Note: the PDK is modified. The flow below ran on IHP SG13G2 with a modified .lib file, in which the cells' delays, pin capacitances and power were randomly rescaled. The results are therefore not those of the original IHP SG13G2. The other PDK files (.lef, .gds, wire RC) are unchanged.

--- src/rtl/alu_op_sequencer_if.sv ---
// Control bundle between the instruction sequencer and its datapath: run/IR/finished
// inputs and the per-state strobe, select and status outputs.
interface alu_op_sequencer_if;
  logic        i_run;
  logic [31:0] i_irq;
  logic        i_finished;

  logic        o_pcout;
  logic        o_incpc;
  logic        o_marin;
  logic        o_rzin;
  logic        o_rzloout;
  logic        o_pcin;
  logic        o_read;
  logic        o_mdrin;
  logic        o_mdrout;
  logic        o_irin;
  logic        o_rfout;
  logic        o_ryin;
  logic        o_rfin;
  logic        o_rzhiout;
  logic        o_rloin;
  logic        o_rhiin;
  logic [3:0]  o_rfselect;
  logic [5:0]  o_opselect;
  logic        o_start;
  logic        o_busy;
  logic        o_err;

  modport master (
    output i_run, i_irq, i_finished,
    input  o_pcout, o_incpc, o_marin, o_rzin, o_rzloout, o_pcin, o_read, o_mdrin,
    input  o_mdrout, o_irin, o_rfout, o_ryin, o_rfin, o_rzhiout, o_rloin, o_rhiin,
    input  o_rfselect, o_opselect, o_start, o_busy, o_err
  );

  modport slave (
    input  i_run, i_irq, i_finished,
    output o_pcout, o_incpc, o_marin, o_rzin, o_rzloout, o_pcin, o_read, o_mdrin,
    output o_mdrout, o_irin, o_rfout, o_ryin, o_rfin, o_rzhiout, o_rloin, o_rhiin,
    output o_rfselect, o_opselect, o_start, o_busy, o_err
  );
endinterface

--- src/rtl/alu_op_sequencer.sv ---
// Moore control FSM that fetches, decodes and executes one ALU instruction at a time.
// Optional feature macro ALU_TIMEOUT_EN: abort a WAIT that lasts 64 cycles and flag err.
module alu_op_sequencer (
  input  logic                  i_clk,
  input  logic                  i_clear,
  alu_op_sequencer_if.slave     bus
);

  typedef enum logic [3:0] {
    S_IDLE = 4'd0,
    S_T0   = 4'd1,
    S_T1   = 4'd2,
    S_T2   = 4'd3,
    S_T3   = 4'd4,
    S_T4   = 4'd5,
    S_WAIT = 4'd6,
    S_T5   = 4'd7,
    S_T6   = 4'd8
  } state_t;

  function automatic logic is_legal(input logic [4:0] op);
    return (op >= 5'h03) && (op <= 5'h1A);
  endfunction

  function automatic logic is_muldiv(input logic [4:0] op);
    return (op == 5'h0E) || (op == 5'h0F);
  endfunction

  state_t      r_state;
  state_t      w_next;
  logic        r_err;
  logic        w_err_set;
  logic [4:0]  w_opcode;
  logic [3:0]  w_ra;
  logic [3:0]  w_rb;
  logic [3:0]  w_rc;

  assign w_opcode = bus.i_irq[31:27];
  assign w_ra     = bus.i_irq[26:23];
  assign w_rb     = bus.i_irq[22:19];
  assign w_rc     = bus.i_irq[18:15];

`ifdef ALU_TIMEOUT_EN
  logic [5:0]  r_wait_cnt;
  logic        w_timeout;

  assign w_timeout = (r_wait_cnt == 6'd63);

  // WAIT-cycle counter: held at zero outside WAIT so every entry starts fresh
  always_ff @(posedge i_clk) begin
    if (i_clear) begin
      r_wait_cnt <= 6'd0;
    end else if (r_state != S_WAIT) begin
      r_wait_cnt <= 6'd0;
    end else if (!w_timeout) begin
      r_wait_cnt <= r_wait_cnt + 6'd1;
    end else begin
      r_wait_cnt <= r_wait_cnt;
    end
  end
`endif

  // State register and sticky error flag; clear overrides everything
  always_ff @(posedge i_clk) begin
    if (i_clear) begin
      r_state <= S_IDLE;
      r_err   <= 1'b0;
    end else begin
      r_state <= w_next;
      if (w_err_set) begin
        r_err <= 1'b1;
      end else begin
        r_err <= r_err;
      end
    end
  end

  // Next-state logic; IRq is only trusted from T3 onward
  always_comb begin
    w_next    = r_state;
    w_err_set = 1'b0;
    case (r_state)
      S_IDLE: begin
        if (bus.i_run && !r_err) begin
          w_next = S_T0;
        end else begin
          w_next = S_IDLE;
        end
      end
      S_T0: w_next = S_T1;
      S_T1: w_next = S_T2;
      S_T2: w_next = S_T3;
      S_T3: begin
        if (is_legal(w_opcode)) begin
          w_next = S_T4;
        end else begin
          w_next    = S_IDLE;
          w_err_set = 1'b1;
        end
      end
      S_T4: w_next = S_WAIT;
      S_WAIT: begin
        if (bus.i_finished) begin
          w_next = S_T5;
`ifdef ALU_TIMEOUT_EN
        end else if (w_timeout) begin
          w_next    = S_IDLE;
          w_err_set = 1'b1;
`endif
        end else begin
          w_next = S_WAIT;
        end
      end
      S_T5: begin
        if (is_muldiv(w_opcode)) begin
          w_next = S_T6;
        end else if (bus.i_run) begin
          w_next = S_T0;
        end else begin
          w_next = S_IDLE;
        end
      end
      S_T6: begin
        if (bus.i_run) begin
          w_next = S_T0;
        end else begin
          w_next = S_IDLE;
        end
      end
      default: w_next = S_IDLE;
    endcase
  end

  // Moore output decode: strobes depend on the state register alone
  always_comb begin
    bus.o_pcout    = 1'b0;
    bus.o_incpc    = 1'b0;
    bus.o_marin    = 1'b0;
    bus.o_rzin     = 1'b0;
    bus.o_rzloout  = 1'b0;
    bus.o_pcin     = 1'b0;
    bus.o_read     = 1'b0;
    bus.o_mdrin    = 1'b0;
    bus.o_mdrout   = 1'b0;
    bus.o_irin     = 1'b0;
    bus.o_rfout    = 1'b0;
    bus.o_ryin     = 1'b0;
    bus.o_rfin     = 1'b0;
    bus.o_rzhiout  = 1'b0;
    bus.o_rloin    = 1'b0;
    bus.o_rhiin    = 1'b0;
    bus.o_rfselect = 4'd0;
    bus.o_opselect = 6'd0;
    bus.o_start    = 1'b0;
    case (r_state)
      S_IDLE: begin
        bus.o_start = 1'b0;
      end
      S_T0: begin
        bus.o_pcout = 1'b1;
        bus.o_marin = 1'b1;
        bus.o_incpc = 1'b1;
        bus.o_rzin  = 1'b1;
      end
      S_T1: begin
        bus.o_rzloout = 1'b1;
        bus.o_pcin    = 1'b1;
        bus.o_read    = 1'b1;
        bus.o_mdrin   = 1'b1;
      end
      S_T2: begin
        bus.o_mdrout = 1'b1;
        bus.o_irin   = 1'b1;
      end
      S_T3: begin
        bus.o_rfout    = 1'b1;
        bus.o_ryin     = 1'b1;
        bus.o_rfselect = w_rb;
      end
      S_T4: begin
        bus.o_rfout    = 1'b1;
        bus.o_rfselect = w_rc;
        bus.o_rzin     = 1'b1;
        bus.o_start    = 1'b1;
        bus.o_opselect = {1'b0, w_opcode};
      end
      S_WAIT: begin
        bus.o_opselect = {1'b0, w_opcode};
      end
      S_T5: begin
        bus.o_rzloout = 1'b1;
        if (is_muldiv(w_opcode)) begin
          bus.o_rloin = 1'b1;
        end else begin
          bus.o_rfin     = 1'b1;
          bus.o_rfselect = w_ra;
        end
      end
      S_T6: begin
        bus.o_rzhiout = 1'b1;
        bus.o_rhiin   = 1'b1;
      end
      default: begin
        bus.o_start = 1'b0;
      end
    endcase
  end

  assign bus.o_busy = (r_state != S_IDLE);
  assign bus.o_err  = r_err;

endmodule

--- src/flat_wrapper.sv ---
// flat-port wrapper written by rule: the top's interface ports become plain ports
module alu_op_sequencer_flat 
  (i_clk, i_clear, bus_i_run, bus_i_irq, bus_i_finished, bus_o_pcout, bus_o_incpc, bus_o_marin, bus_o_rzin, bus_o_rzloout, bus_o_pcin, bus_o_read, bus_o_mdrin, bus_o_mdrout, bus_o_irin, bus_o_rfout, bus_o_ryin, bus_o_rfin, bus_o_rzhiout, bus_o_rloin, bus_o_rhiin, bus_o_rfselect, bus_o_opselect, bus_o_start, bus_o_busy, bus_o_err);
  alu_op_sequencer_if bus_i ();
  input  logic i_clk;
  input  logic i_clear;
  input wire logic [$bits(bus_i.i_run)-1:0] bus_i_run;
  input wire logic [$bits(bus_i.i_irq)-1:0] bus_i_irq;
  input wire logic [$bits(bus_i.i_finished)-1:0] bus_i_finished;
  output wire logic [$bits(bus_i.o_pcout)-1:0] bus_o_pcout;
  output wire logic [$bits(bus_i.o_incpc)-1:0] bus_o_incpc;
  output wire logic [$bits(bus_i.o_marin)-1:0] bus_o_marin;
  output wire logic [$bits(bus_i.o_rzin)-1:0] bus_o_rzin;
  output wire logic [$bits(bus_i.o_rzloout)-1:0] bus_o_rzloout;
  output wire logic [$bits(bus_i.o_pcin)-1:0] bus_o_pcin;
  output wire logic [$bits(bus_i.o_read)-1:0] bus_o_read;
  output wire logic [$bits(bus_i.o_mdrin)-1:0] bus_o_mdrin;
  output wire logic [$bits(bus_i.o_mdrout)-1:0] bus_o_mdrout;
  output wire logic [$bits(bus_i.o_irin)-1:0] bus_o_irin;
  output wire logic [$bits(bus_i.o_rfout)-1:0] bus_o_rfout;
  output wire logic [$bits(bus_i.o_ryin)-1:0] bus_o_ryin;
  output wire logic [$bits(bus_i.o_rfin)-1:0] bus_o_rfin;
  output wire logic [$bits(bus_i.o_rzhiout)-1:0] bus_o_rzhiout;
  output wire logic [$bits(bus_i.o_rloin)-1:0] bus_o_rloin;
  output wire logic [$bits(bus_i.o_rhiin)-1:0] bus_o_rhiin;
  output wire logic [$bits(bus_i.o_rfselect)-1:0] bus_o_rfselect;
  output wire logic [$bits(bus_i.o_opselect)-1:0] bus_o_opselect;
  output wire logic [$bits(bus_i.o_start)-1:0] bus_o_start;
  output wire logic [$bits(bus_i.o_busy)-1:0] bus_o_busy;
  output wire logic [$bits(bus_i.o_err)-1:0] bus_o_err;
  assign bus_i.i_run = bus_i_run;
  assign bus_i.i_irq = bus_i_irq;
  assign bus_i.i_finished = bus_i_finished;
  assign bus_o_pcout = bus_i.o_pcout;
  assign bus_o_incpc = bus_i.o_incpc;
  assign bus_o_marin = bus_i.o_marin;
  assign bus_o_rzin = bus_i.o_rzin;
  assign bus_o_rzloout = bus_i.o_rzloout;
  assign bus_o_pcin = bus_i.o_pcin;
  assign bus_o_read = bus_i.o_read;
  assign bus_o_mdrin = bus_i.o_mdrin;
  assign bus_o_mdrout = bus_i.o_mdrout;
  assign bus_o_irin = bus_i.o_irin;
  assign bus_o_rfout = bus_i.o_rfout;
  assign bus_o_ryin = bus_i.o_ryin;
  assign bus_o_rfin = bus_i.o_rfin;
  assign bus_o_rzhiout = bus_i.o_rzhiout;
  assign bus_o_rloin = bus_i.o_rloin;
  assign bus_o_rhiin = bus_i.o_rhiin;
  assign bus_o_rfselect = bus_i.o_rfselect;
  assign bus_o_opselect = bus_i.o_opselect;
  assign bus_o_start = bus_i.o_start;
  assign bus_o_busy = bus_i.o_busy;
  assign bus_o_err = bus_i.o_err;
  alu_op_sequencer u_core (.i_clk(i_clk), .i_clear(i_clear), .bus(bus_i));
endmodule
--- config.mk ---
export PLATFORM = ihp-sg13g2
export DESIGN_NAME = alu_op_sequencer_flat
export DESIGN_NICKNAME = d
export VERILOG_FILES = /design/src/rtl/alu_op_sequencer_if.sv /design/src/rtl/alu_op_sequencer.sv /design/src/flat_wrapper.sv
export SDC_FILE = /design/constraint.sdc
export NUM_CORES = 1
export LEC_CHECK = 0
export ABC_CLOCK_PERIOD_IN_PS = 2100
export BUFFER_PORTS_ARGS = -buffer_cell sg13g2_buf_1
export CAP_MARGIN = 20
export CORE_AREA = 18 18 81 84
export CTS_BUF_LIST = sg13g2_buf_4 sg13g2_buf_8 sg13g2_buf_16
export CTS_CLUSTER_DIAMETER = 150
export DETAILED_ROUTE_END_ITERATION = 8
export DIE_AREA = 0 0 99 102
export LIB_FILES = /design/modified/sg13g2_stdcell_typ_1p20V_25C.lib
export SLEW_MARGIN = 10
export SYNTH_ARGS = -nofsm -noshare
export SYNTH_HDL_FRONTEND = slang
export SYNTH_SLANG_ARGS = --single-unit
--- constraint.sdc ---
create_clock -name i_clk -period 2.1 [get_ports i_clk]
set_clock_uncertainty 0.05 [all_clocks]
set_input_delay 0.105 -clock i_clk [delete_from_list [all_inputs] [get_ports i_clk]]
set_output_delay 0.105 -clock i_clk [all_outputs]
set_load 0.05 [all_outputs]
--- ihp-sg13g2_excerpts/config.mk ---
# From ihp-sg13g2/config.mk (excerpt)
# The design's config.mk overrides what is set with ?=.
export DONT_USE_CELLS += \
sg13g2_lgcp_1 \
sg13g2_sighold \
sg13g2_slgcp_1 \
sg13g2_dfrbp_2
export MIN_ROUTING_LAYER    ?= Metal2
export MAX_ROUTING_LAYER    ?= Metal5
--- ihp-sg13g2_excerpts/tech.lef ---
# From ihp-sg13g2/lef/sg13g2_tech.lef (excerpt)
LAYER Metal1
  TYPE ROUTING ;
  DIRECTION HORIZONTAL ;
  PITCH 0.42 ;
  WIDTH 0.16 ;
END Metal1
LAYER Metal2
  TYPE ROUTING ;
  DIRECTION VERTICAL ;
  PITCH 0.48 ;
  WIDTH 0.20 ;
END Metal2
LAYER Metal3
  TYPE ROUTING ;
  DIRECTION HORIZONTAL ;
  PITCH 0.42 ;
  WIDTH 0.20 ;
END Metal3
LAYER Metal4
  TYPE ROUTING ;
  DIRECTION VERTICAL ;
  PITCH 0.48 ;
  WIDTH 0.20 ;
END Metal4
LAYER Metal5
  TYPE ROUTING ;
  DIRECTION HORIZONTAL ;
  PITCH 0.42 ;
  WIDTH 0.20 ;
END Metal5
# From ihp-sg13g2/lef/sg13g2_stdcell.lef (excerpt)
SITE CoreSite
  CLASS CORE ;
  SIZE 0.48 BY 3.78 ;
END CoreSite
--- ihp-sg13g2_excerpts/setRC.tcl ---
# From ihp-sg13g2/setRC.tcl (excerpt)
# Resistance in kohm and capacitance in pF, per um of wire. Final timing uses extracted values instead.
set_layer_rc -layer Metal2 -resistance 2.53519E-03 -capacitance 1.69121E-04
set_layer_rc -layer Metal3 -resistance 1.54329E-03 -capacitance 1.82832E-04
set_layer_rc -layer Metal4 -resistance 6.31424E-04 -capacitance 1.66454E-04
set_layer_rc -layer Metal5 -resistance 6.84051E-04 -capacitance 8.57431E-05
set_wire_rc -signal -resistance 2.07259E-03 -capacitance 1.73072E-04
set_wire_rc -clock -resistance 2.48603E-03 -capacitance 1.44812E-04
--- ihp-sg13g2_excerpts/modified/cells.lib ---
/* modified .lib (not the original values) */
/* Excerpt of the modified library that the flow read. Cells: for some kinds of gate, the type with
   the most instances after synthesis (run 1). Some cells of the worst setup path after layout (run
   1) are included. Some of that path's arcs have their delay table, with only the index points near
   the path's slews and loads. Of an arc's conditions, only those that set its delay on the path are
   kept. Further tables are examples, with their first few index points only. Everything else is
   left out. */
/* /design/modified/sg13g2_stdcell_typ_1p20V_25C.lib (modified) */
library (sg13g2_stdcell_typ_1p20V_25C) {
  delay_model : table_lookup;
  capacitive_load_unit (1,pf);
  leakage_power_unit : "1pW";
  time_unit : "1ns";
  voltage_unit : "1V";
  input_threshold_pct_fall : 50;
  input_threshold_pct_rise : 50;
  nom_voltage : 1.2;
  output_threshold_pct_fall : 50;
  output_threshold_pct_rise : 50;
  slew_lower_threshold_pct_fall : 20;
  slew_lower_threshold_pct_rise : 20;
  slew_upper_threshold_pct_fall : 80;
  slew_upper_threshold_pct_rise : 80;
  power_lut_template (POWER_7x7ds1) {
    variable_1 : input_transition_time;
    variable_2 : total_output_net_capacitance;
  }
  lu_table_template (TIMING_DELAY_7x7ds1) {
    variable_1 : input_net_transition;
    variable_2 : total_output_net_capacitance;
  }
  power_lut_template (passive_POWER_7x1ds1) {
    variable_1 : input_transition_time;
  }
  cell (sg13g2_a22oi_1) {
    area : 10.8486;
    cell_leakage_power : 268.009;
    pin (Y) {
      direction : "output";
      function : "!((A1*A2)+(B1*B2))";
      max_capacitance : 0.3;
      timing () {
        related_pin : "B1";
        timing_sense : negative_unate;
        timing_type : combinational;
        when : "(A1 * !A2)";
        cell_fall (TIMING_DELAY_7x7ds1) {
          index_1 ("0.174, 0.3294");
          index_2 ("0.001, 0.0234, 0.039");
          values ( \
            "0.151002, 0.376536, 0.503101", \
            "0.190652, 0.473306, 0.615466" \
          );
        }
      }
    }
    pin (A1) {
      direction : "input";
      capacitance : 0.00381744;
    }
    pin (A2) {
      direction : "input";
      capacitance : 0.0038077;
    }
    pin (B1) {
      direction : "input";
      capacitance : 0.00373658;
    }
    pin (B2) {
      direction : "input";
      capacitance : 0.00370893;
    }
  }
  cell (sg13g2_and2_1) {
    area : 9.072;
    cell_leakage_power : 203.663;
    pin (X) {
      direction : "output";
      function : "(A*B)";
      max_capacitance : 0.3;
      timing () {
        related_pin : "A";
        timing_sense : positive_unate;
        timing_type : combinational;
        cell_rise (TIMING_DELAY_7x7ds1) {
          index_1 ("0.0186, 0.0966");
          index_2 ("0.001, 0.0234, 0.039");
          values ( \
            "0.0948054, 0.193167, 0.255663", \
            "0.140837, 0.24059, 0.302977" \
          );
        }
      }
      internal_power () {
        related_pin : "B";
        rise_power (POWER_7x7ds1) {
          index_1 ("0.0186, 0.0966");
          index_2 ("0.001, 0.0234");
          values ( \
            "0.0061981, 0.00651733", \
            "0.00600255, 0.00628832" \
          );
        }
      }
    }
    pin (A) {
      direction : "input";
      capacitance : 0.0032799;
    }
    pin (B) {
      direction : "input";
      capacitance : 0.00327159;
    }
  }
  cell (sg13g2_buf_1) {
    area : 7.2576;
    cell_leakage_power : 208.499;
    pin (X) {
      direction : "output";
      function : "A";
      max_capacitance : 0.3;
      timing () {
        related_pin : "A";
        timing_sense : positive_unate;
        timing_type : combinational;
        cell_rise (TIMING_DELAY_7x7ds1) {
          index_1 ("0.0186, 0.0966");
          index_2 ("0.039, 0.0648");
          values ( \
            "0.18908, 0.274675", \
            "0.229521, 0.314981" \
          );
        }
      }
      internal_power () {
        related_pin : "A";
        rise_power (POWER_7x7ds1) {
          index_1 ("0.0186, 0.0966, 0.174");
          index_2 ("0.001, 0.0234, 0.039");
          values ( \
            "0.00497155, 0.00532825, 0.00531908", \
            "0.00473545, 0.00502783, 0.00509464", \
            "0.0047685, 0.00498299, 0.00499049" \
          );
        }
      }
    }
    pin (A) {
      direction : "input";
      capacitance : 0.00269343;
    }
  }
  cell (sg13g2_dfrbpq_1) {
    area : 48.9888;
    cell_leakage_power : 454.359;
    pin (Q) {
      direction : "output";
      function : "IQ";
      max_capacitance : 0.3;
      timing () {
        related_pin : "CLK";
        timing_sense : non_unate;
        timing_type : rising_edge;
        cell_fall (TIMING_DELAY_7x7ds1) {
          index_1 ("0.0186, 0.0966");
          index_2 ("0.001, 0.0234, 0.039");
          values ( \
            "0.274627, 0.37223, 0.433841", \
            "0.341571, 0.439398, 0.501253" \
          );
        }
      }
    }
    pin (CLK) {
      direction : "input";
      capacitance : 0.00357289;
      internal_power () {
        rise_power (passive_POWER_7x1ds1) {
          index_1 ("0.0186, 0.0966, 0.174");
          values ( \
            "0.00817463, 0.00788877, 0.00790831" \
          );
        }
      }
    }
    pin (D) {
      direction : "input";
      capacitance : 0.00183131;
    }
    pin (RESET_B) {
      direction : "input";
      capacitance : 0.00656179;
    }
    ff (IQ,IQN) {
      clear : "RESET_B'";
      clocked_on : "CLK";
      next_state : "D";
    }
  }
  cell (sg13g2_inv_2) {
    area : 7.2576;
    cell_leakage_power : 125.956;
    pin (Y) {
      direction : "output";
      function : "!(A)";
      max_capacitance : 0.6;
      timing () {
        related_pin : "A";
        timing_sense : negative_unate;
        timing_type : combinational;
        cell_rise (TIMING_DELAY_7x7ds1) {
          index_1 ("0.0186, 0.0966, 0.174");
          index_2 ("0.001, 0.0468, 0.078");
          values ( \
            "0.0357636, 0.168604, 0.255098", \
            "0.067327, 0.253432, 0.343394", \
            "0.082653, 0.32021, 0.420968" \
          );
        }
      }
    }
    pin (A) {
      direction : "input";
      capacitance : 0.00522089;
    }
  }
  cell (sg13g2_mux2_1) {
    area : 18.144;
    cell_leakage_power : 359.655;
    pin (X) {
      direction : "output";
      function : "(!S*A0)+(S*A1)";
      max_capacitance : 0.3;
      timing () {
        related_pin : "A0";
        timing_sense : positive_unate;
        timing_type : combinational;
        cell_rise (TIMING_DELAY_7x7ds1) {
          index_1 ("0.0186, 0.0966");
          index_2 ("0.001, 0.0234, 0.039");
          values ( \
            "0.130641, 0.247419, 0.320821", \
            "0.189366, 0.306694, 0.380256" \
          );
        }
      }
    }
    pin (A0) {
      direction : "input";
      capacitance : 0.00269713;
    }
    pin (A1) {
      direction : "input";
      capacitance : 0.00279807;
    }
    pin (S) {
      direction : "input";
      capacitance : 0.0048988;
    }
  }
  cell (sg13g2_nand2_1) {
    area : 7.2576;
    cell_leakage_power : 155.992;
    pin (Y) {
      direction : "output";
      function : "!(A*B)";
      max_capacitance : 0.3;
      timing () {
        related_pin : "B";
        timing_sense : negative_unate;
        timing_type : combinational;
        cell_rise (TIMING_DELAY_7x7ds1) {
          index_1 ("0.0186, 0.0966, 0.174");
          index_2 ("0.001, 0.0234");
          values ( \
            "0.0466032, 0.158817", \
            "0.0919364, 0.234912", \
            "0.116051, 0.295856" \
          );
        }
      }
    }
    pin (A) {
      direction : "input";
      capacitance : 0.00242418;
    }
    pin (B) {
      direction : "input";
      capacitance : 0.00250162;
    }
  }
  cell (sg13g2_nor2_1) {
    area : 7.2576;
    cell_leakage_power : 94.5328;
    pin (Y) {
      direction : "output";
      function : "!(A+B)";
      max_capacitance : 0.3;
    }
    pin (A) {
      direction : "input";
      capacitance : 0.00367922;
    }
    pin (B) {
      direction : "input";
      capacitance : 0.00353206;
    }
  }
  cell (sg13g2_nor2b_2) {
    area : 12.7008;
    pin (Y) {
      direction : "output";
      function : "!(A+!B_N)";
      max_capacitance : 0.6;
      timing () {
        related_pin : "A";
        timing_sense : negative_unate;
        timing_type : combinational;
        cell_rise (TIMING_DELAY_7x7ds1) {
          index_1 ("0.174, 0.3294, 0.6408");
          index_2 ("0.001, 0.0468");
          values ( \
            "0.0937889, 0.358449", \
            "0.11575, 0.446369", \
            "0.144067, 0.579073" \
          );
        }
      }
    }
    pin (A) {
      direction : "input";
      capacitance : 0.0068627;
    }
    pin (B_N) {
      direction : "input";
      capacitance : 0.00324337;
    }
  }
  cell (sg13g2_o21ai_1) {
    area : 9.072;
    cell_leakage_power : 173.497;
    pin (Y) {
      direction : "output";
      function : "!((A1+A2)*B1)";
      max_capacitance : 0.3;
      timing () {
        related_pin : "A1";
        timing_sense : negative_unate;
        timing_type : combinational;
        cell_rise (TIMING_DELAY_7x7ds1) {
          index_1 ("0.0186, 0.0966");
          index_2 ("0.001, 0.0234");
          values ( \
            "0.0969202, 0.324259", \
            "0.138255, 0.371246" \
          );
        }
      }
    }
    pin (A1) {
      direction : "input";
      capacitance : 0.00350641;
    }
    pin (A2) {
      direction : "input";
      capacitance : 0.00347422;
    }
    pin (B1) {
      direction : "input";
      capacitance : 0.00333802;
    }
  }
  cell (sg13g2_or2_1) {
    area : 9.072;
    cell_leakage_power : 121.789;
    pin (X) {
      direction : "output";
      function : "(A+B)";
      max_capacitance : 0.3;
      timing () {
        related_pin : "A";
        timing_sense : positive_unate;
        timing_type : combinational;
        cell_rise (TIMING_DELAY_7x7ds1) {
          index_1 ("0.0186, 0.0966");
          index_2 ("0.001, 0.0234, 0.039");
          values ( \
            "0.0975144, 0.21165, 0.286789", \
            "0.161808, 0.276848, 0.352079" \
          );
        }
      }
    }
    pin (A) {
      direction : "input";
      capacitance : 0.00246875;
    }
    pin (B) {
      direction : "input";
      capacitance : 0.00229712;
    }
  }
  cell (sg13g2_tiehi) {
    area : 7.2576;
    cell_leakage_power : 68.518;
    pin (L_HI) {
      direction : "output";
      function : "1";
    }
  }
  cell (sg13g2_xnor2_1) {
    area : 14.5152;
    cell_leakage_power : 175.29;
    pin (Y) {
      direction : "output";
      function : "!(A^B)";
      max_capacitance : 0.3;
      timing () {
        related_pin : "A";
        timing_sense : non_unate;
        timing_type : combinational;
        cell_rise (TIMING_DELAY_7x7ds1) {
          index_1 ("0.0186, 0.0966, 0.174");
          index_2 ("0.001, 0.0234, 0.039");
          values ( \
            "0.0924734, 0.316906, 0.46979", \
            "0.139294, 0.371591, 0.525094", \
            "0.16838, 0.418824, 0.573653" \
          );
        }
      }
    }
    pin (A) {
      direction : "input";
      capacitance : 0.00652128;
    }
    pin (B) {
      direction : "input";
      capacitance : 0.00590244;
    }
  }
}
Results with the modified .lib:
# The excerpt's cells in the synthesized netlist (run 1)
synth_cells_by_type:
  columns: ["cell", "count", "total_area_um2"]
  rows:
  - ["and2_1", 10, 90.7]
  - ["buf_1", 9, 65.3]
  - ["nor2_1", 6, 43.5]
  - ["dfrbpq_1", 5, 244.9]
  - ["a22oi_1", 5, 54.2]
  - ["nand2_1", 5, 36.3]
  - ["mux2_1", 3, 54.4]
  - ["or2_1", 2, 18.1]
  - ["xnor2_1", 1, 14.5]
  - ["nor2b_2", 1, 12.7]
  - ["o21ai_1", 1, 9.1]
  - ["inv_2", 1, 7.3]
  - ["tiehi", 1, 7.3]
  - ["types not in the excerpt (17)", 33, 346.6]
  - ["all cells", 83, 1005.0]

# Worst setup path after layout (run 1), arc by arc
# Extracted parasitics: loads include the wires, and delays are computed at the effective capacitance, not at the whole load.
layout_path_start:
  path_kind: "register to output"
  launch_clk_at_ns: 0.1923
layout_arcs:
  columns: ["cell", "pins", "edge_in_out", "wire_delay_in_ns", "in_slew_ns", "output_load_pF", "arc_delay_ns"]
  rows:
  - ["dfrbpq_1", "CLK->Q", "rise->fall", 0.0000, 0.0377, 0.0302, 0.4148]
  - ["nand2b_2", "A_N->Y", "fall->fall", 0.0009, 0.1744, 0.0244, 0.3564]
  - ["nor2b_2", "A->Y", "fall->rise", 0.0002, 0.2143, 0.0295, 0.2743]
  - ["a22oi_1", "B1->Y", "rise->fall", 0.0006, 0.2499, 0.0030, 0.1933]
  - ["nand2_1", "B->Y", "fall->rise", 0.0000, 0.1403, 0.0033, 0.1220]
  - ["buf_1", "A->X", "rise->rise", 0.0000, 0.0870, 0.0547, 0.2760]
layout_capture:
  arrival_ns: 1.8316
  t_required_ns: 1.9450
  path_slack_ns: 0.1134

Results with the modified .lib:
==> flow_metrics.env, run 1 <==
export IMPL_outcome="finished clean"
export IMPL_core_area_um2=4010
export IMPL_cts_tree="done"
export IMPL_hpwlAfterDp_um=2690
export IMPL_firstDrtPassIters=4
export IMPL_ios=65
export IMPL_cp_max_fo=6
export IMPL_netlist_area_um2=1010
export IMPL_final_net_count=184
export IMPL_routed_via_count=758
export IMPL_pin_count_of_the_biggest_net_entering_global_routing=8
export IMPL_clock_path_buffers=2
export IMPL_report_final_slew_viol_count=0
export IMPL_grt_util_all_layers_pct=4.13
export IMPL_worst_setup_hold_path_clk_slew_ps=40
export IMPL_grt_metal2_usage_pct=11.9
export IMPL_rsz0062_at_grt="yes"
export IMPL_synth_seq_area_share_pct=24.4
export IMPL_power_mw=0.620
export IMPL_grt_util_metal3_pct=5.28
export IMPL_post_route_period_util_pct=94.6
export IMPL_leakage_nw=196
export IMPL_cell_count_after_synthesis=83
export IMPL_hold_buffers=0
export IMPL_total_placed_cells_including_tap_cells=130
export IMPL_multiInputGateArea_um2=664
export IMPL_die_x_um=99
export IMPL_critPathCaptureType="output port"
export IMPL_critPathArrivalTime_ps=1830
export IMPL_critical_path_required_ps=1950
export IMPL_post_synth_top_area_cell="sg13g2_dfrbpq_1"
export IMPL_filler_free_cell_count_of_the_finished_design=147
export IMPL_number_of_placement_rows=17
export IMPL_synth_seq_cells=5
export IMPL_pwr_density_cell_nw_per_um2=408
export IMPL_timing_final_crit_period_ps=1990
export IMPL_drive_above_1_share_pct=14.3
export IMPL_detailroute_wirelength_metal4_um=63
export IMPL_irDropWorstVdd_mv=1.59
export IMPL_routed_wl_metal3_um=1230
export IMPL_grt_metal4_usage_pct=0
export IMPL_floorplan_initialDensity_pct=25.1
export IMPL_ys_warnings_count=1
export IMPL_dr_vias_cell=5.16
export IMPL_clock_fmax_mhz=503
export IMPL_dpl_worst_slack_ps=231
export IMPL_cts_inserted_buffers=3
export IMPL_io_buffers=48
export IMPL_detail_route_drc_violations=0
export IMPL_detail_route_antenna_nets=0
export IMPL_grt_busiest_layer="Metal2"
export IMPL_max_cap_violations=0
export IMPL_tightest_slew_ps=305
export IMPL_start_kind="register"
export IMPL_die_height_um=102
export IMPL_synth_avg_cell_area_um2=12.1
export IMPL_yosysUniqueCellTypes=30
export IMPL_root_buffer="sg13g2_buf_4"
export IMPL_final_hold_violation_count=0
export IMPL_insertion_delay_ps=190
export IMPL_drt_first_iter_violations=66
export IMPL_drv_fanout=0
export IMPL_drt_wirelength_per_cell_um=21.4
export IMPL_fillers=278
export IMPL_grt_pass1_vias=675
export IMPL_cts_htree_levels=1
export IMPL_cts_sinks=5
export IMPL_total_wire_length_after_detailed_routing_um=3150
export IMPL_holdCritPathClass="primary input to register"
export IMPL_number_of_antenna_violations_at_the_first_check_in_global_routing=0
export IMPL_global_route_overflow_total=0
export IMPL_areaGrowthSynthToFinish_pct=51.3
export IMPL_floorplan_die_area_um2=10100
export IMPL_ff_latch_area_um2=245
export IMPL_startpoint_to_endpoint_class_of_the_critical_path="register to output port"
export IMPL_finalWeightedCongestion=0.470
export IMPL_tap_cells=0
export IMPL_metal2Wirelength_um=1850
export IMPL_post_synth_top_area_fraction_pct=24.4
export IMPL_finalWorstSetupSlack_ps=113
export IMPL_finalSetupViolations=0
export IMPL_first_pass_grt_wire_length_um=4620
export IMPL_maxSlewHeadroom_pct=87.8
export IMPL_insertedDiodeCount=0
export IMPL_yosys_top_cells_area="sg13g2_dfrbpq_1 (24%), sg13g2_and2_1 (9.0%), sg13g2_buf_1 (6.5%)"
## what timing repair did
action / 4_1_cts / 5_1_grt
pin swaps: 0 / 3
setup buffers: 2 / 11
setup endpoints to repair: 1 / 9
gates resized for setup: 0 / 7
## flip-flops by register name, summed over array words and instances, names as in the netlist
signal and cells:
u_core.bus.o_err 1, u_core.r_state 4
## placed cells by master, fill, tap and decap left out
master	synthesis	final
sg13g2_a21oi_1	3	3
sg13g2_a22oi_1	5	5
sg13g2_and2_1	10	10
sg13g2_and3_2	1	1
sg13g2_buf_1	9	61
sg13g2_buf_2	0	6
sg13g2_buf_4	2	4
sg13g2_dfrbpq_1	5	5
sg13g2_inv_1	1	1
sg13g2_inv_2	1	1
sg13g2_mux2_1	3	3
sg13g2_nand2_1	5	5
sg13g2_nand2_2	1	1
sg13g2_nand2b_1	1	1
sg13g2_nand2b_2	1	1
sg13g2_nand3_1	4	4
sg13g2_nand3b_1	3	3
sg13g2_nand4_1	2	2
sg13g2_nor2_1	6	5
sg13g2_nor2_2	2	3
sg13g2_nor2b_1	2	1
sg13g2_nor2b_2	1	2
sg13g2_nor3_1	5	4
sg13g2_nor3_2	0	1
sg13g2_nor4_1	2	1
sg13g2_nor4_2	0	1
sg13g2_o21ai_1	1	1
sg13g2_or2_1	2	2
sg13g2_or3_1	1	1
sg13g2_or4_1	1	1
sg13g2_tiehi	1	5
sg13g2_tielo	1	1
sg13g2_xnor2_1	1	1
## worst max-delay path: stages, from the launching register on
cell and delay [ps]:
sg13g2_dfrbpq_1 410, sg13g2_nand2b_2 360, sg13g2_nor2b_2 270, sg13g2_a22oi_1 190, sg13g2_nand2_1 120, sg13g2_buf_1 280
## routing by layer
layer,vias up,part of all wire (%)
Metal5,-,0
Metal1,402,-
Metal3,19,39
Metal4,0,2.0
Metal2,337,59
## where the power goes
part           internal, mW  switching (mW)
clock                0.0600          0.0289
sequential            0.114          0.0184
combinational         0.111           0.288
## synth_stat cells (all sizes together)
master,count
nand2,6
nand4,2
nand2b,2
nor2b,3
a22oi,5
or3,1
nand3b,3
tielo,1
buf,11
nor2,8
a21oi,3
nor4,2
nand3,4
or4,1
dfrbpq,5
or2,2
and2,10
xnor2,1
and3,1
inv,2
nor3,5
mux2,3
tiehi,1
o21ai,1
## area by class of cell
cell class,instances,area share [%]
multi-input combinational,63,43.7
timing repair buffer,67,32.7
sequential,5,16.1
clock buffer,4,3.82
tie,6,2.86
inverter,2,0.835
## cell families (layout without fill, tap and decap cells)
family | Yosys count | after routing | synth area share (%)
other | 2 | 6 | 1.44
flip-flops | 5 | 5 | 24.4
XOR/XNOR | 1 | 1 | 1.44
AND/OR/NAND/NOR | 50 | 50 | 47.7
multiplexers | 3 | 3 | 5.42
buffers and inverters | 13 | 73 | 10.7
AO/OA/AOI/OAI | 9 | 9 | 9.01
## path summary, 6_finish.rpt
check / slack, ps / start / cells past startpoint / to
hold reg to reg: 620 / u_core.bus.o_err$_SDFFE_PP0P_ / 2 / u_core.bus.o_err$_SDFFE_PP0P_
setup reg to reg: 270 / u_core.r_state[3]$_SDFF_PP0_ / 5 / u_core.r_state[0]$_SDFF_PP0_
hold / removal: 110 / i_clear / 2 / u_core.bus.o_err$_SDFFE_PP0P_
setup / recovery: 110 / u_core.r_state[3]$_SDFF_PP0_ / 5 / bus_o_rfselect[1]
## metrics by stage
| stage | util, % | hold slack [ps] | cell area [um^2] | setup TNS [ps] |
|---|---|---|---|---|
| floorplan | - | 155 | 1060 | 0 |
| finish | 37.9 | 105 | 1520 | 0 |
| global route | 37.9 | 133 | 1520 | -25.6 |
| CTS | 35.6 | 109 | 1430 | 0 |
| global placement | 33.8 | 311 | 1350 | 0 |
| detailed placement | 33.8 | 323 | 1350 | 0 |
No activity file was read; power rests on OpenSTA's default activity.
==> run 2, diff against run 1 <==
ABC_CLOCK_PERIOD_IN_PS = 2200   (was 2100)
clock period = 2.2 ns   (was 2.1 ns; I/O delays follow)
Results with the modified .lib:
==> flow_metrics.env, run 2 (same netlist as run 1, synthesis figures left out) <==
export IMPL_outcome="finished clean"
export IMPL_irDropWorstVdd_mv=1.48
export IMPL_root_buffer="sg13g2_buf_4"
export IMPL_critical_path_required_ps=2040
export IMPL_insertion_delay_ps=190
export IMPL_fillers=295
export IMPL_number_of_antenna_violations_at_the_first_check_in_global_routing=0
export IMPL_rsz0062_at_grt="yes"
export IMPL_worst_r2r_path_depth=4
export IMPL_tightest_slew_ps=369
export IMPL_hpwlAfterDp_um=2740
export IMPL_place_area_um2=1350
export IMPL_die_height_um=102
export IMPL_critPathCaptureType="output port"
export IMPL_regToRegSetupSlack_ps=380
export IMPL_cts_tree="done"
export IMPL_finalWeightedCongestion=0.470
export IMPL_detailroute_wirelength_metal4_um=21
export IMPL_start_kind="register"
export IMPL_cp_slowest_cell="sg13g2_dfrbpq_1"
export IMPL_post_route_period_util_pct=92.2
export IMPL_clock_fmax_mhz=493
export IMPL_critPathArrivalTime_ps=1870
export IMPL_number_of_placement_rows=17
export IMPL_drt_wirelength_per_cell_um=22.3
export IMPL_hold_buffers=0
export IMPL_cts_htree_levels=1
export IMPL_critical_path_depth=5
export IMPL_finalSetupViolations=0
export IMPL_cts_sinks=5
export IMPL_startpoint_to_endpoint_class_of_the_critical_path="register to output port"
export IMPL_cts_inserted_buffers=3
export IMPL_pwr_density_cell_nw_per_um2=395
export IMPL_endpoint="bus_o_rfselect[1]"
export IMPL_total_wire_length_after_detailed_routing_um=3050
export IMPL_cpLargestDelayFamily="simple AND/OR/NAND/NOR gates"
export IMPL_max_cap_violations=0
export IMPL_ordered_cell_list_for_the_critical_path="nand2_2, nor2_2, nand3_1, nand2_1, buf_1"
export IMPL_launching_element_of_the_worst_setup_path="u_core.r_state[0]$_SDFF_PP0_"
export IMPL_drive_above_1_share_pct=13.1
export IMPL_timing_final_crit_period_ps=2030
export IMPL_grt_pass1_vias=691
export IMPL_die_x_um=99
export IMPL_grt_metal2_usage_pct=12.0
export IMPL_global_route_overflow_total=0
export IMPL_floorplan_die_area_um2=10100
export IMPL_drt_first_iter_violations=52
export IMPL_pin_count_of_the_biggest_net_entering_global_routing=9
export IMPL_floorplan_initialDensity_pct=25.1
export IMPL_totalNegativeSetupSlack_ps=0
export IMPL_grt_metal4_usage_pct=0
export IMPL_hold_path_origin="i_clear"
export IMPL_layout_common_cells="sg13g2_buf_1 (54), sg13g2_and2_1 (10), sg13g2_buf_4 (6)"
export IMPL_drv_fanout=0
export IMPL_largest_register="u_core.r_state"
export IMPL_routed_via_count=694
export IMPL_report_final_slew_viol_count=0
export IMPL_maxSlewHeadroom_pct=85.3
export IMPL_tap_cells=0
export IMPL_worst_setup_hold_path_clk_slew_ps=40
export IMPL_layout_commonest_cell="sg13g2_buf_1"
export IMPL_grt_util_all_layers_pct=4.23
export IMPL_max_stage_delay_ps=500
export IMPL_final_net_count=174
export IMPL_io_buffers=48
export IMPL_areaGrowthSynthToFinish_pct=44.6
export IMPL_dr_vias_cell=5.07
export IMPL_ios=65
export IMPL_regToRegEndpoint="u_core.r_state[0]$_SDFF_PP0_"
export IMPL_first_pass_grt_wire_length_um=4770
export IMPL_largest_register_ff_count=4
export IMPL_holdCritPathClass="primary input to register"
export IMPL_clock_path_buffers=2
export IMPL_firstDrtPassIters=4
export IMPL_core_area_um2=4010
export IMPL_leakage_nw=197
export IMPL_insertedDiodeCount=0
export IMPL_detail_route_antenna_nets=0
export IMPL_final_hold_violation_count=0
export IMPL_routed_wl_metal3_um=1190
export IMPL_rr_startpoint="u_core.r_state[0]$_SDFF_PP0_"
export IMPL_finalInstanceArea_um2=1450
export IMPL_cp_max_fo=7
export IMPL_metal2Wirelength_um=1840
export IMPL_grt_busiest_layer="Metal2"
export IMPL_grt_util_metal3_pct=5.57
export IMPL_detail_route_drc_violations=0
export IMPL_worstPathBufferInverterCount=1
==> run 2: per-stage QoR <==
step / total power, mW / worst slack [ps] / cells / util, % / hold slack, ps
after global placement: 0.478 / 408 / 129 / 33.6 / 314
after CTS: 0.572 / 85.7 / 133 / 35.1 / 113
after detailed placement: 0.485 / 323 / 129 / 33.6 / 324
after global routing: 0.614 / -24.9 / 137 / 36.2 / 132
final: 0.573 / 172 / 137 / 36.2 / 114
after floorplan: 0.422 / 131 / 87 / - / 160
==> run 2: worst min path at each step <==
stage                                          endpoint  slack [ps]  cells past startpoint
final                     u_core.bus.o_err$_SDFFE_PP0P_         110                      2
after global routing      u_core.bus.o_err$_SDFFE_PP0P_         130                      2
after CTS                 u_core.bus.o_err$_SDFFE_PP0P_         110                      2
after detailed placement  u_core.bus.o_err$_SDFFE_PP0P_         320                      2
after global placement    u_core.bus.o_err$_SDFFE_PP0P_         310                      2
after floorplan           u_core.bus.o_err$_SDFFE_PP0P_         160                      1
==> run 2: where the power goes <==
group          internal, mW  switching [mW]
combinational        0.0944           0.264
clock                0.0573          0.0268
sequential            0.109          0.0218
total                 0.261           0.313
==> run 2: timing repair <==
item / 4_1_cts / 5_1_grt
resized for setup: 0 / 1
setup buffers: 0 / 4
endpoints found under the setup margin: 0 / 8
==> run 2: layout make-up <==
| type | instances | area [um^2] | share of cell area, % |
|---|---|---|---|
| clock buffers | 4 | 58.1 | 4.00 |
| inverters | 2 | 12.7 | 0.874 |
| multi-input cells | 63 | 664 | 45.7 |
| flip-flops and latches | 5 | 245 | 16.9 |
| tie cells | 6 | 43.5 | 3.00 |
| repair buffers | 57 | 430 | 29.6 |
==> run 2: per-layer routing <==
layer / part of all wire, % / vias to the layer above
Metal1: - / 384
Metal2: 60 / 304
Metal3: 39 / 6
Metal4: 0.69 / 0
Metal5: 0 / -
==> run 2: worst reg2reg max path, stage delays in order, from the launching register on <==
cell and delay [ps]:
sg13g2_dfrbpq_1 500, sg13g2_nand2_2 290, sg13g2_nor2_2 280, sg13g2_a22oi_1 260, sg13g2_o21ai_1 190
